<file path="src/rtl/arbitro_rr_fifo2_pkg.sv">
// Shared definitions for the two-source round-robin arbiter: FSM encodings and
// default sizing of the datapath and burst limit.
package arbitro_rr_fifo2_pkg;

    typedef enum logic [1:0] {
        ST_IDLE   = 2'b00,
        ST_SERVE0 = 2'b01,
        ST_SERVE1 = 2'b10,
        ST_HOLD   = 2'b11
    } arb_state_t;

    localparam int DEFAULT_DATA_WIDTH = 4;
    localparam int DEFAULT_BURST_MAX  = 4;

    function automatic arb_state_t serve_state(input logic g);
        return g ? ST_SERVE1 : ST_SERVE0;
    endfunction

endpackage

</file>
<file path="src/rtl/arbitro_rr_fifo2_mux2_valid_reg.sv">
// Registered 2:1 output stage: captures the word popped one cycle earlier and
// presents it with a valid flag; data is forced to zero whenever nothing is valid.
module mux2_valid_reg
    import arbitro_rr_fifo2_pkg::*;
#(
    parameter int DATA_WIDTH = DEFAULT_DATA_WIDTH
) (
    input  logic                  clk,
    input  logic                  reset_L,
    input  logic                  pend,
    input  logic                  src,
    input  logic [DATA_WIDTH-1:0] d0,
    input  logic [DATA_WIDTH-1:0] d1,
    output logic [DATA_WIDTH-1:0] data_out,
    output logic                  valid_out,
    output logic                  selector
);

    logic [DATA_WIDTH-1:0] mux_w;
    logic [DATA_WIDTH-1:0] data_d, data_q;
    logic                  valid_d, valid_q;
    logic                  sel_d, sel_q;

    genvar gi;
    generate
        for (gi = 0; gi < DATA_WIDTH; gi++) begin : g_mux
            assign mux_w[gi] = src ? d1[gi] : d0[gi];
        end
    endgenerate

    // selector keeps pointing at the last real source across empty cycles
    always_comb begin
        valid_d = pend;
        data_d  = pend ? mux_w : '0;
        sel_d   = pend ? src : sel_q;
    end

    always_ff @(posedge clk or negedge reset_L) begin
        if (!reset_L) begin
            data_q  <= '0;
            valid_q <= 1'b0;
            sel_q   <= 1'b0;
        end else begin
            data_q  <= data_d;
            valid_q <= valid_d;
            sel_q   <= sel_d;
        end
    end

    assign data_out  = data_q;
    assign valid_out = valid_q;
    assign selector  = sel_q;

endmodule

</file>
<file path="src/rtl/arbitro_rr_fifo2.sv">
// Round-robin arbiter with burst-limited stickiness popping two source FIFOs into
// one registered output; stops popping under downstream backpressure.
module arbitro_rr_fifo2
    import arbitro_rr_fifo2_pkg::*;
#(
    parameter int DATA_WIDTH = DEFAULT_DATA_WIDTH,
    parameter int BURST_MAX  = DEFAULT_BURST_MAX
) (
    input  logic                  clk,
    input  logic                  reset_L,
    input  logic                  fifo0_empty,
    input  logic                  fifo1_empty,
    input  logic [DATA_WIDTH-1:0] fifo0_data,
    input  logic [DATA_WIDTH-1:0] fifo1_data,
    input  logic                  almost_full,
    output logic                  pop0,
    output logic                  pop1,
    output logic [DATA_WIDTH-1:0] data_out,
    output logic                  valid_out,
    output logic                  selector,
    output logic [1:0]            state,
    output logic                  idle
);

    localparam int              CNT_W   = $clog2(BURST_MAX + 1);
    localparam logic [CNT_W-1:0] CNT_MAX = CNT_W'(BURST_MAX);

    arb_state_t       state_d, state_q;
    logic             last_d, last_q;
    logic [CNT_W-1:0] cnt_d, cnt_q;
    logic             pend_d, pend_q;
    logic             src_d, src_q;

    logic e0, e1;
    logic grant;
    logic gsel;

    assign e0 = !fifo0_empty;
    assign e1 = !fifo1_empty;

    always_comb begin
        grant = 1'b0;
        gsel  = last_q;
        if (almost_full) begin
            grant = 1'b0;
        end else if (!e0 && !e1) begin
            grant = 1'b0;
        end else if (e0 != e1) begin
            grant = 1'b1;
            gsel  = e1;
        end else begin
            // both sources waiting: stay sticky until the burst budget is spent
            grant = 1'b1;
            case (state_q)
                ST_SERVE0: gsel = (cnt_q < CNT_MAX) ? 1'b0 : 1'b1;
                ST_SERVE1: gsel = (cnt_q < CNT_MAX) ? 1'b1 : 1'b0;
                default:   gsel = !last_q;
            endcase
        end
    end

    always_comb begin
        state_d = state_q;
        last_d  = last_q;
        cnt_d   = cnt_q;
        pend_d  = grant;
        src_d   = src_q;
        if (almost_full) begin
            state_d = ST_HOLD;
        end else if (!grant) begin
            state_d = ST_IDLE;
        end else begin
            state_d = serve_state(gsel);
        end
        if (grant) begin
            last_d = gsel;
            src_d  = gsel;
            if ((gsel == last_q) && (state_q == serve_state(gsel))) begin
                cnt_d = (cnt_q == CNT_MAX) ? cnt_q : cnt_q + CNT_W'(1);
            end else begin
                cnt_d = CNT_W'(1);
            end
        end
    end

    always_ff @(posedge clk or negedge reset_L) begin
        if (!reset_L) begin
            state_q <= ST_IDLE;
            last_q  <= 1'b1;
            cnt_q   <= '0;
            pend_q  <= 1'b0;
            src_q   <= 1'b0;
        end else begin
            state_q <= state_d;
            last_q  <= last_d;
            cnt_q   <= cnt_d;
            pend_q  <= pend_d;
            src_q   <= src_d;
        end
    end

    // pops are gated by reset so nothing is read while the registers are held clear
    assign pop0 = reset_L && grant && !gsel;
    assign pop1 = reset_L && grant && gsel;

    mux2_valid_reg #(
        .DATA_WIDTH(DATA_WIDTH)
    ) u_out (
        .clk      (clk),
        .reset_L  (reset_L),
        .pend     (pend_q),
        .src      (src_q),
        .d0       (fifo0_data),
        .d1       (fifo1_data),
        .data_out (data_out),
        .valid_out(valid_out),
        .selector (selector)
    );

    assign state = state_q;
    assign idle  = (state_q == ST_IDLE) && !pend_q && !valid_out;

endmodule

</file>
<file path="config.mk">
export PLATFORM = ihp-sg13g2
export DESIGN_NAME = arbitro_rr_fifo2
export DESIGN_NICKNAME = d
export VERILOG_FILES = /design/src/rtl/arbitro_rr_fifo2_pkg.sv /design/src/rtl/arbitro_rr_fifo2_mux2_valid_reg.sv /design/src/rtl/arbitro_rr_fifo2.sv
export SDC_FILE = /design/constraint.sdc
export NUM_CORES = 1
export LEC_CHECK = 0
export BUFFER_PORTS_ARGS = -buffer_cell sg13g2_buf_2
export CORE_AREA = 24 24 87 90
export CTS_BUF_LIST = sg13g2_buf_8
export DETAILED_ROUTE_END_ITERATION = 10
export DIE_AREA = 0 0 111 114
export GPL_TIMING_DRIVEN = 0
export PLACE_DENSITY = 0.6
export SLEW_MARGIN = 15
export SYNTH_ARGS = -nofsm -noshare
export SYNTH_HDL_FRONTEND = slang
export SYNTH_HIERARCHICAL = 1
export SYNTH_SLANG_ARGS = --single-unit
</file>
<file path="constraint.sdc">
create_clock -name clk -period 1.12 [get_ports clk]
set_input_delay 0 -clock clk [delete_from_list [all_inputs] [get_ports clk]]
set_output_delay 0 -clock clk [all_outputs]
set_load 0.005 [all_outputs]
</file>
Yosys cells after proc, flatten, opt, wreduce, memory -nomap -nowiden
Cells that the tools add are included.
{ "word_totals": {"ff_bits": 14, "input_bits": 13, "output_inout_bits": 11, "elab_cells": 50} }
{ "classes": {"add_sub_neg": 1, "order_cmp": 1, "eq_ne": 7, "mux": 18, "n_reduce_logical": 15} }
{ "op_table": {"columns": ["op", "n"], "rows": [
  ["$mux 1", 11],
  ["$logic_and 1x1->1", 7],
  ["$logic_not 1->1", 6],
  ["$mux 2", 3],
  ["$mux 3", 2],
  ["$mux 4", 1],
  ["$add 3x1->3 const B", 1],
  ["$eq 3x3->1 const B", 1],
  ["$lt 3x3->1 const B", 1],
  ["$eq 2x1->1 const B", 1],
  ["$eq 2x2->1", 1],
  ["$eq 2x2->1 const B", 1],
  ["$logic_not 2->1", 1],
  ["$ne 2x2->1 const B", 1],
  ["$pmux 1 s2", 1],
  ["$reduce_and 2->1", 1],
  ["$eq 1x1->1", 1],
  ["$ne 1x1->1", 1]
]} }

Depth between registers and ports, before layout
Gate-level depths: netlist of the first run.
{ "depth": {"word_depth": 11, "mapped_depth": 5, "depth_no_buf": 5} }

Modules after synthesis
Netlist of the first run, hierarchy kept.
{ "by_module_without_submodules": {"columns": ["mod", "n_inst", "cells_each", "area_per_inst_um2", "seq_area_each_um2"], "rows": [
  ["arbitro_rr_fifo2", 1, 57, 827.3, 391.9],
  ["mux2_valid_reg", 1, 15, 422.8, 293.9]
]} }

Worst setup path before layout of the first run
Ideal clock, no wire load.
{ "synth_path": {"kind": "register to register", "from": "register state_q[0] (netlist: state[0])", "to": "register cnt_q[1]", "setup_ps": 128, "t_arrival_ps": 891, "required_time_ps": 992, "path_slack_ps": 101, "stages_incl_launch_ff": 6, "path_buffers": 0, "synth_period_minus_slack_ps": 1019, "path_cell_list": "dfrbpq_1 -> nor2b_2 -> nand3_1 -> a221oi_1 -> nand4_1 -> o21ai_1"} }
{ "synth_via": {"elab_chain_cells": 10, "word_cells_on_any_way": 13, "classes_between": "5 x eq/ne; 6 x mux; 2 x reduce/logical"} }
{ "synth_lines": {"columns": ["item", "line_no", "source"], "rows": [
  ["start: declaration", "arbitro_rr_fifo2.sv:28", "arb_state_t state_d, state_q;"],
  ["start signal: assignment", "arbitro_rr_fifo2.sv:94", "state_q <= state_d;"],
  ["$eq 2x2->1 or $eq 2x1->1 (tied branches)", "arbitro_rr_fifo2.sv:54", "case (state_q)"],
  ["$pmux 1 s2", "arbitro_rr_fifo2.sv:54", null],
  ["$mux 1", "arbitro_rr_fifo2.sv:48", "end else if (e0 != e1) begin"],
  ["$mux 1", "arbitro_rr_fifo2.sv:46", "end else if (!e0 && !e1) begin"],
  ["$mux 1", "arbitro_rr_fifo2.sv:44", "if (almost_full) begin"],
  ["$mux 2", "arbitro_rr_fifo2_pkg.sv:16", "return g ? ST_SERVE1 : ST_SERVE0;"],
  ["$eq 2x2->1", "arbitro_rr_fifo2.sv:78", "if ((gsel == last_q) && (state_q == serve_state(gsel))) begin"],
  ["$logic_and 1x1->1 *", "arbitro_rr_fifo2.sv:78", null],
  ["$ne 2x2->1 (no line)", null, null],
  ["$reduce_and 2->1 (no line)", null, null],
  ["end signal: assignment", "arbitro_rr_fifo2.sv:96", "cnt_q <= cnt_d;"],
  ["end: declaration", "arbitro_rr_fifo2.sv:30", "logic [CNT_W-1:0] cnt_d, cnt_q;"]
]} }
Mark *: on every way between the ends. The rest lies on a longest branch, timed or not.
A chain may end at the register's enable or synchronous reset.

Worst setup path after layout of the first run
{ "layout_path": {"from": "register state_q[0] (netlist: state[0])", "to": "output port pop1"} }
{ "layout_via": {"elab_chain_cells": 6, "word_cells_on_any_way": 7, "classes_between": "2 x eq/ne; 4 x mux; 1 x reduce/logical"} }
{ "layout_lines": {"columns": ["item", "line_no", "source"], "rows": [
  ["$eq 2x2->1 or $eq 2x1->1 (tied branches)", "arbitro_rr_fifo2.sv:54", null],
  ["$pmux 1 s2 *", "arbitro_rr_fifo2.sv:54", null],
  ["$mux 1 *", "arbitro_rr_fifo2.sv:48", null],
  ["$mux 1 *", "arbitro_rr_fifo2.sv:46", null],
  ["$mux 1 *", "arbitro_rr_fifo2.sv:44", null],
  ["$logic_and 1x1->1 *", "arbitro_rr_fifo2.sv:104", "assign pop1 = reset_L && grant && gsel;"],
  ["end: declaration", "arbitro_rr_fifo2.sv:17", "output logic pop1,"]
]} }
Marks and branches as above.

==> impl_metrics.yaml, run 1 <==
sta:
  period_minus_slack_ns: 1.06
  hold_violations: 0
  rsz0062_at_grt: "yes"
  timing.slew.headroom: 0.857
  worst_slew_pin_slew_ns: 0.358
  slew_violations: 0
  setup_viol: 0
  drv_fanout: 0
  setup_ws_ns: 0.0615
  fmax_ghz: 0.945
  clock_skew_ns: 0.00144
  min_period_over_period: 0.945
final_layout:
  fill_cells: 245
  diodes: 0
  multi_input_area_um2: 539
  num-nets-final: 123
  layout_commonest_cell: "buf_2"
  drive_above_1_share: 0.352
  final_cell_mix: "25 x buf_2, 12 x dfrbpq_1, 8 x inv_1, 8 x buf_1"
  regArea_um2: 689
  area_delta_synth_final_pct: 30.8
place:
  place_congestion: 0.548
  place_hpwl_um: 2070
  port_buffers: 23
  pre_cts_slack_ns: -0.0483
grt:
  antenna_found_initial: 0
  grt-ovfl-total: 0
  grt_pass1_vias: 632
  grtUsageTotal: 0.0297
  grt_max_degree: 9
  grt_pass1_wl_um: 4070
hold_path:
  whs_endpoint: "state[1]"
  hold_class: "in2reg"
  hp-start: "almost_full"
  holdPathStages: 2
setup_path:
  r2r_start: "state[0]"
  worstSetupStartpointType: "register"
  worstSetupPathType: "reg2out"
  crit_path_end_kind: "output pin"
  r2r_slack_ns: 0.07
  reg2reg_depth: 6
  required_ns: 1.12
  crit_fanout: 5
  critPathArrivalTime_ns: 1.06
  timing.rr.end: "cnt_q[1]"
logic_synthesis:
  ys_seq_elements: 14
  synthCells: 72
  yosysWarnings: 4
  synth_nets: 85
  syn_area_um2: 1250
  yosysSeqAreaShare: 0.549
  postSynthAreaPerCell_um2: 17.4
  synth_cell_types: 21
cts:
  cts_root_buffer: "buf_8"
  cts_tree: "done"
  clock_sinks: 14
  clk_pin_slew_ns: 0.03
  cts_buffer_depth: 2
  cts_made_buffers: 3
  htree_levels: 1
  clock_latency_ns: 0.13
floorplan:
  num_tap_cells: 0
  coreArea_um2: 3800
  start_util: 0.329
  die_h_um: 114
  row_count: 16
  die_area_um2: 12700
  die_x_um: 111
  io_pins: 24
route:
  avgRoutedWirePerCell_um: 24.1
  metal4_length_um: 105
  viasPerCell: 5.86
  wl_metal2_um: 1280
  ant_nets: 0
  drt_iter0_drc: 36
  wl_um: 2610
  vias: 633
  drc: 0
  dr_wl_metal3_um: 1220
  dr.pass1.iters: 4
power:
  p_leak_nw: 144
  vdd_drop_max_uv: 4050
  total_power_mw: 1.25
  pwr_density_cell_nw_per_um2: 766
run:
  maxCapViolations: 0
run_status:
  outcome: "finished, final reports clean"
## per-stage QoR
stage	TNS, ns	util	hold WS, ns	std cells	cell area, um^2
finish	0	0.430	0.0848	108	1630
detailed placement	-0.0834	0.389	0.213	98	1480
global route	-0.0402	0.430	0.0949	108	1630
floorplan	0	-	0.0571	72	1250
global placement	-0.0106	0.384	0.220	95	1460
CTS	0	0.421	0.0792	107	1600
## final cells by class
type                       count  area share
multi-input combinational     49       0.330
sequential                    14       0.422
clock buffer                   3      0.0433
inverter                       9      0.0311
timing repair buffer          33       0.174
## cell usage after synthesis (all sizes together)
library cell | n | area [um^2]
a21oi | 7 | 63.5
a221oi | 3 | 43.5
a22oi | 1 | 10.8
and2 | 4 | 36.3
and3 | 1 | 12.7
dfrbpq | 14 | 686
inv | 9 | 50.8
mux2 | 6 | 111
nand2 | 4 | 29.0
nand2b | 3 | 27.2
nand3 | 1 | 9.07
nand4 | 1 | 10.9
nor2 | 5 | 36.3
nor2b | 2 | 21.8
nor3 | 3 | 27.2
nor4 | 1 | 10.9
o21ai | 5 | 45.4
or2 | 2 | 18.1
## report_power, final
part           internal (mW)  switching (mW)  total, mW
logic                 0.0983          0.0821      0.180
registers              0.735          0.0287      0.764
clock network          0.198           0.110      0.308
total                   1.03           0.221       1.25
## sequential cells by signal, indices dropped and copies added (netlist names)
register	flops
pend_q	1
src_q	1
u_out/selector	1
u_out/valid_out	1
u_out/data_out	4
last_q	1
state	2
cnt_q	3
## cells by family (layout without fill, tap and decap cells)
logic type,count (synthesis),count (layout),synth area share
flops,14,14,0.549
buf+inv,9,45,0.0406
compound gates,16,16,0.131
mux,6,6,0.0885
simple gates,27,27,0.192
## metal layers
layer	track usage	up-vias	share of wire
Metal3	0.0503	21	0.47
Metal2	0.0713	276	0.49
Metal1	-	336	-
Metal4	0	0	0.040
Metal5	0	-	0
## how the worst max path moves through the flow
stage             start        to  slack [ns]  cells past startpoint
2_1_floorplan  state[0]  cnt_q[1]        0.10                      5
3_3_place_gp   state[0]  cnt_q[1]      -0.007                      5
3_5_place_dp   state[0]  cnt_q[2]       -0.05                      5
4_1_cts        state[0]      pop0       0.006                      6
5_1_grt        state[0]  cnt_q[2]       -0.02                      6
6_report       state[0]      pop1        0.06                      6
## what timing repair did
item,in CTS,in global routing
hold buffers,0,0
endpoints found under the setup margin,4,7
pin swaps,3,7
gates resized for setup,1,7
setup buffers,6,3
## critical path, stage by stage, from the launching register on
cell	delay [ns]
dfrbpq_2	0.20
nor2b_2	0.14
nor2_2	0.05
a221oi_1	0.22
a21oi_2	0.13
and3_1	0.11
buf_2	0.08
No activity file was read; power rests on OpenSTA's default activity.
==> run 2, diff against run 1 <==
--- a/config.mk
+++ b/config.mk
@@ -5,14 +5,14 @@
 export SDC_FILE = /design/constraint.sdc
 export NUM_CORES = 1
 export LEC_CHECK = 0
+export ABC_AREA = 1
 export BUFFER_PORTS_ARGS = -buffer_cell sg13g2_buf_2
 export CORE_AREA = 24 24 87 90
 export CTS_BUF_LIST = sg13g2_buf_8
 export DETAILED_ROUTE_END_ITERATION = 10
 export DIE_AREA = 0 0 111 114
 export GPL_TIMING_DRIVEN = 0
-export PLACE_DENSITY = 0.6
-export SLEW_MARGIN = 15
+export PLACE_DENSITY = 0.63
 export SYNTH_ARGS = -nofsm -noshare
 export SYNTH_HDL_FRONTEND = slang
 export SYNTH_HIERARCHICAL = 1
==> run 2 against run 1 <==
Effect of this change: largest cell class unchanged; worst setup slack improved by 0.047 ns; clock power about the same; first-iteration DRC count down 5.6%; final area increased by 1.9%; via count decreased by 3.6%; total power fell by 3.4%.
==> impl_metrics.yaml, run 2 <==
logic_synthesis:
  yosysWarnings: 4
  synth_top_area_frac: 0.502
  synthCells: 94
  synth_cell_types: 19
  synthTopCellsByArea: "dfrbpq_1 50%, nand2_1 13%, nand2_2 9.6%"
  yosysSeqAreaShare: 0.502
  synth-simple-area-share: 0.377
  yosysTopAreaCell: "dfrbpq_1"
  syn_area_um2: 1370
  synth.most_common_cell: "nand2_1"
  ys_seq_elements: 14
  synth_comb_area_leader: "simple AND/OR/NAND/NOR gates"
  synth_compound_area_frac: 0.0226
  synth_commonest_cells: "24 x nand2_1, 16 x inv_1, 14 x dfrbpq_1"
  synth_nets: 107
  postSynthAreaPerCell_um2: 14.5
  synth_xor_area_frac: 0.0106
  synth_ff_type: "dfrbpq_1"
  synth.area.mux_share: 0
power:
  pwr_density_cell_nw_per_um2: 726
  p_leak_nw: 141
  vdd_drop_max_uv: 4910
  total_power_mw: 1.21
sta:
  min_period_over_period: 0.903
  slew_violations: 0
  hold_violations: 0
  worst_slew_pin_slew_ns: 0.222
  drv_fanout: 0
  timing.slew.headroom: 0.911
  holdWs_ns: 0.0518
  rsz0062_at_grt: "no"
  period_minus_slack_ns: 1.01
  fmax_ghz: 0.989
  finalSetupTns_ns: 0
  clock_skew_ns: 0.000476
  setup_viol: 0
place:
  place_congestion: 0.513
  placed_cells: 119
  place_hpwl_um: 2070
  port_buffers: 23
floorplan:
  num_tap_cells: 0
  start_util: 0.359
  io_pins: 24
  die_h_um: 114
  die_area_um2: 12700
  die_x_um: 111
  coreArea_um2: 3800
  row_count: 16
grt:
  grt_pass1_vias: 639
  grt_max_degree: 9
  antenna_found_initial: 0
  grt-ovfl-total: 0
  grtUsageTotal: 0.0283
  grt_pass1_wl_um: 3900
cts:
  cts_root_buffer: "buf_8"
  cts_made_buffers: 3
  cts_resized: 0
  htree_levels: 1
  clk_pin_slew_ns: 0.03
  clock_latency_ns: 0.13
  clock_sinks: 14
  cts_tree: "done"
  hold_buffers: 0
  cts_setup_buffers: 0
  cts_buffer_depth: 2
final_layout:
  area_delta_synth_final_pct: 21.9
  final_cell_mix: "24 x nand2_1, 23 x buf_2, 16 x inv_1"
  drive_above_1_share: 0.410
  largest_reg_flops: 4
  diodes: 0
  num-nets-final: 137
  fin_cells: 122
  layout_commonest_cell: "nand2_1"
  fill_cells: 247
route:
  drc: 0
  wl_um: 2420
  ant_nets: 0
  dr.pass1.iters: 4
  drt_iter0_drc: 34
  avgRoutedWirePerCell_um: 19.8
  vias: 610
  viasPerCell: 5.00
hold_path:
  hold_class: "in2reg"
setup_path:
  required_ns: 1.13
  worstSetupPathType: "reg2reg"
  worstSetupStartpointType: "register"
  crit_path_end_kind: "register"
  crit_fanout: 5
  critPathArrivalTime_ns: 1.02
run_status:
  outcome: "finished, final reports clean"
run:
  maxCapViolations: 0
[run 2: critical path, stage by stage (launching register included)]
cell      delay, ns
dfrbpq_2       0.21
nand3b_1       0.08
nor2b_2        0.11
nand2_2        0.06
nand2_2        0.06
nand2_2        0.07
nand2_2        0.04
nand2_2        0.07
nand2_2        0.05
nand2_2        0.06
nand2_1        0.04
nand2_1        0.05
[run 2: stage by stage]
stage / cell area [um^2] / setup slack (ns) / utilization
finish: 1670 / 0.109 / 0.438
global route: 1670 / 0.0151 / 0.438
CTS: 1660 / 0.0573 / 0.437
detailed placement: 1590 / 0.0675 / 0.418
global placement: 1570 / 0.0853 / 0.414
floorplan: 1370 / 0.190 / -
[run 2: path summary, 6_finish.rpt]
kind | start | end | slack [ns] | depth (start not counted)
setup / recovery | cnt_q[2] | cnt_q[0] | 0.11 | 11
hold / removal | almost_full | state[0] | 0.05 | 2
setup reg to reg | cnt_q[2] | cnt_q[0] | 0.11 | 11
hold reg to reg | pend_q | u_out/valid_out | 0.29 | 0
max in group asynchronous | reset_L | u_out/data_out[0] | 0.81 | 2
min in group asynchronous | reset_L | state[0] | 0.27 | 2
[run 2: cells by family (layout without fill, tap and decap cells)]
family / after synthesis / count (layout)
buf+inv: 19 / 47
flops: 14 / 14
compound gates: 3 / 3
simple gates: 57 / 57
xor+xnor: 1 / 1
[run 2: cell type report]
cell class,count,area [um^2],share of cell area
Sequential cell,14,691,0.415
Multi-Input combinational cell,61,561,0.337
Timing Repair Buffer,25,223,0.134
Inverter,19,120,0.0719
Clock buffer,3,70.8,0.0425
[run 2: metal layers]
| metal | vias to the layer above | wire length, um | track usage |
|---|---|---|---|
| Metal5 | - | 0 | 0 |
| Metal2 | 256 | 1300 | 0.0690 |
| Metal4 | 0 | 0 | 0 |
| Metal1 | 354 | - | - |
| Metal3 | 0 | 1120 | 0.0472 |
[run 2: report_power, final]
part	switching, mW	internal (mW)
clock	0.111	0.198
combinational	0.0735	0.0737
sequential	0.0265	0.727
total	0.211	0.999
==> run 3, diff against run 2 <==
--- a/config.mk
+++ b/config.mk
@@ -13,6 +13,8 @@
 export DIE_AREA = 0 0 111 114
 export GPL_TIMING_DRIVEN = 0
 export PLACE_DENSITY = 0.63
+export SETUP_SLACK_MARGIN = 0.15
+export SKIP_CTS_REPAIR_TIMING = 1
 export SYNTH_ARGS = -nofsm -noshare
 export SYNTH_HDL_FRONTEND = slang
 export SYNTH_HIERARCHICAL = 1
==> run 3 against run 2 <==
Effect of this change: routed wire length up 7.9%; count of clock-buffer cells in the layout unchanged; first-iteration DRC count up 24%; worst setup slack worse by 0.020 ns; core utilization up 2.4 points; clock skew about the same; critical endpoint unchanged.
==> impl_metrics.yaml, run 3 (synthesis results as in run 2) <==
sta:
  finalSetupTns_ns: 0
  hold_violations: 0
  drv_fanout: 0
  fmax_ghz: 0.970
  worst_slew_pin_slew_ns: 0.222
  period_minus_slack_ns: 1.03
  clock_skew_ns: 0.000400
  slew_violations: 0
  timing.slew.headroom: 0.912
  min_period_over_period: 0.921
  setup_viol: 0
  rsz0062_at_grt: "yes"
setup_path:
  critPathArrivalTime_ns: 1.04
  crit_path_end_kind: "register"
  worstSetupPathType: "reg2reg"
  r2r_start: "state[1]"
  worstSetupStartpointType: "register"
  startpoint: "state[1]"
  crit_fanout: 5
  required_ns: 1.13
cts:
  cts_made_buffers: 3
  cts_tree: "done"
  cts_buffer_depth: 2
  clock_latency_ns: 0.13
  clock_sinks: 14
  clk_pin_slew_ns: 0.03
  htree_levels: 1
  cts_root_buffer: "buf_8"
power:
  vdd_drop_max_uv: 4940
  pwr_density_cell_nw_per_um2: 697
  p_leak_nw: 137
floorplan:
  num_tap_cells: 0
  row_count: 16
  coreArea_um2: 3800
  io_pins: 24
  die_h_um: 114
  die_area_um2: 12700
  die_x_um: 111
  start_util: 0.359
final_layout:
  final_cell_mix: "23 x buf_2, 18 x nand2_1, 18 x nand2_2"
  largest_reg_flops: 4
  area_delta_synth_final_pct: 28.6
  diodes: 0
  fin_util: 0.462
  layout_commonest_cell: "buf_2"
  num-nets-final: 146
  drive_above_1_share: 0.435
hold_path:
  hp-start: "almost_full"
  hold_class: "in2reg"
place:
  place_congestion: 0.513
  port_buffers: 23
  place_hpwl_um: 2070
route:
  viasPerCell: 5.08
  wl_um: 2610
  drt_iter0_drc: 42
  dr.pass1.iters: 4
  drc: 0
  vias: 666
  ant_nets: 0
  avgRoutedWirePerCell_um: 19.9
run_status:
  outcome: "finished, final reports clean"
grt:
  antenna_found_initial: 0
  grtUsageTotal: 0.0283
  grt_max_degree: 9
  grt_pass1_vias: 639
  grt_pass1_wl_um: 3900
  grt-ovfl-total: 0
run:
  maxCapViolations: 0
-- run 3: cell count changes in the layout (fill, tap and decap cells not counted) --
| cell | before | now |
|---|---|---|
| buf_1 | 2 | 11 |
| nor2_1 | 5 | 4 |
| nor2_2 | 1 | 2 |
| nand2_1 | 24 | 18 |
| nand2_2 | 12 | 18 |
-- run 3: report_power, final --
group	total (mW)	internal (mW)	switching (mW)
Clock	0.307	0.198	0.110
Sequential	0.754	0.727	0.0264
Combinational	0.163	0.0817	0.0814
Total	1.22	1.01	0.217
-- run 3: area by class of cell --
| cell class | instances | area, um^2 |
|---|---|---|
| clock buffers | 3 | 70.8 |
| multi-input cells | 61 | 586 |
| repair buffers | 34 | 288 |
| flip-flops and latches | 14 | 691 |
| inverters | 19 | 120 |
| fillers | 243 | 2050 |
-- run 3: stage by stage --
step	total power, mW	hold WS (ns)	cell area (um^2)	worst slack [ns]	instances
6_report	1.22	0.0519	1760	0.0887	131
5_1_grt	1.28	0.0550	1760	0.0155	131
4_1_cts	1.22	0.0501	1660	0.0573	122
3_5_place_dp	0.908	0.187	1590	0.0675	119
3_3_place_gp	0.902	0.181	1570	0.0853	117
2_1_floorplan	0.843	0.0672	1370	0.190	94
-- run 3: worst paths after layout --
kind                                     end  slack (ns)  depth (start not counted)
setup / recovery                    cnt_q[0]        0.09                         13
hold / removal                      state[0]        0.05                          2
setup reg to reg                    cnt_q[0]        0.09                         13
hold reg to reg              u_out/valid_out        0.30                          0
max in group asynchronous  u_out/data_out[0]        0.81                          2
min in group asynchronous           state[0]        0.27                          2
-- run 3: critical path: stages (launching register included) --
cell,delay [ns]
dfrbpq_2,0.21
inv_2,0.03
nand3_1,0.04
nand2_2,0.05
nor2b_2,0.06
nand2_2,0.06
nand2_2,0.05
nand2_2,0.07
nand2_2,0.04
nand2_2,0.08
nand2_2,0.05
buf_1,0.07
nand3_1,0.08
nand2_2,0.04
-- run 3: per-layer routing --
metal	part of all wire	wire length, um	GRT usage	vias up
Metal3	0.44	1150	0.0472	6
Metal5	0	0	0	-
Metal4	0.016	42	0	0
Metal2	0.54	1410	0.0690	291
Metal1	-	-	-	369
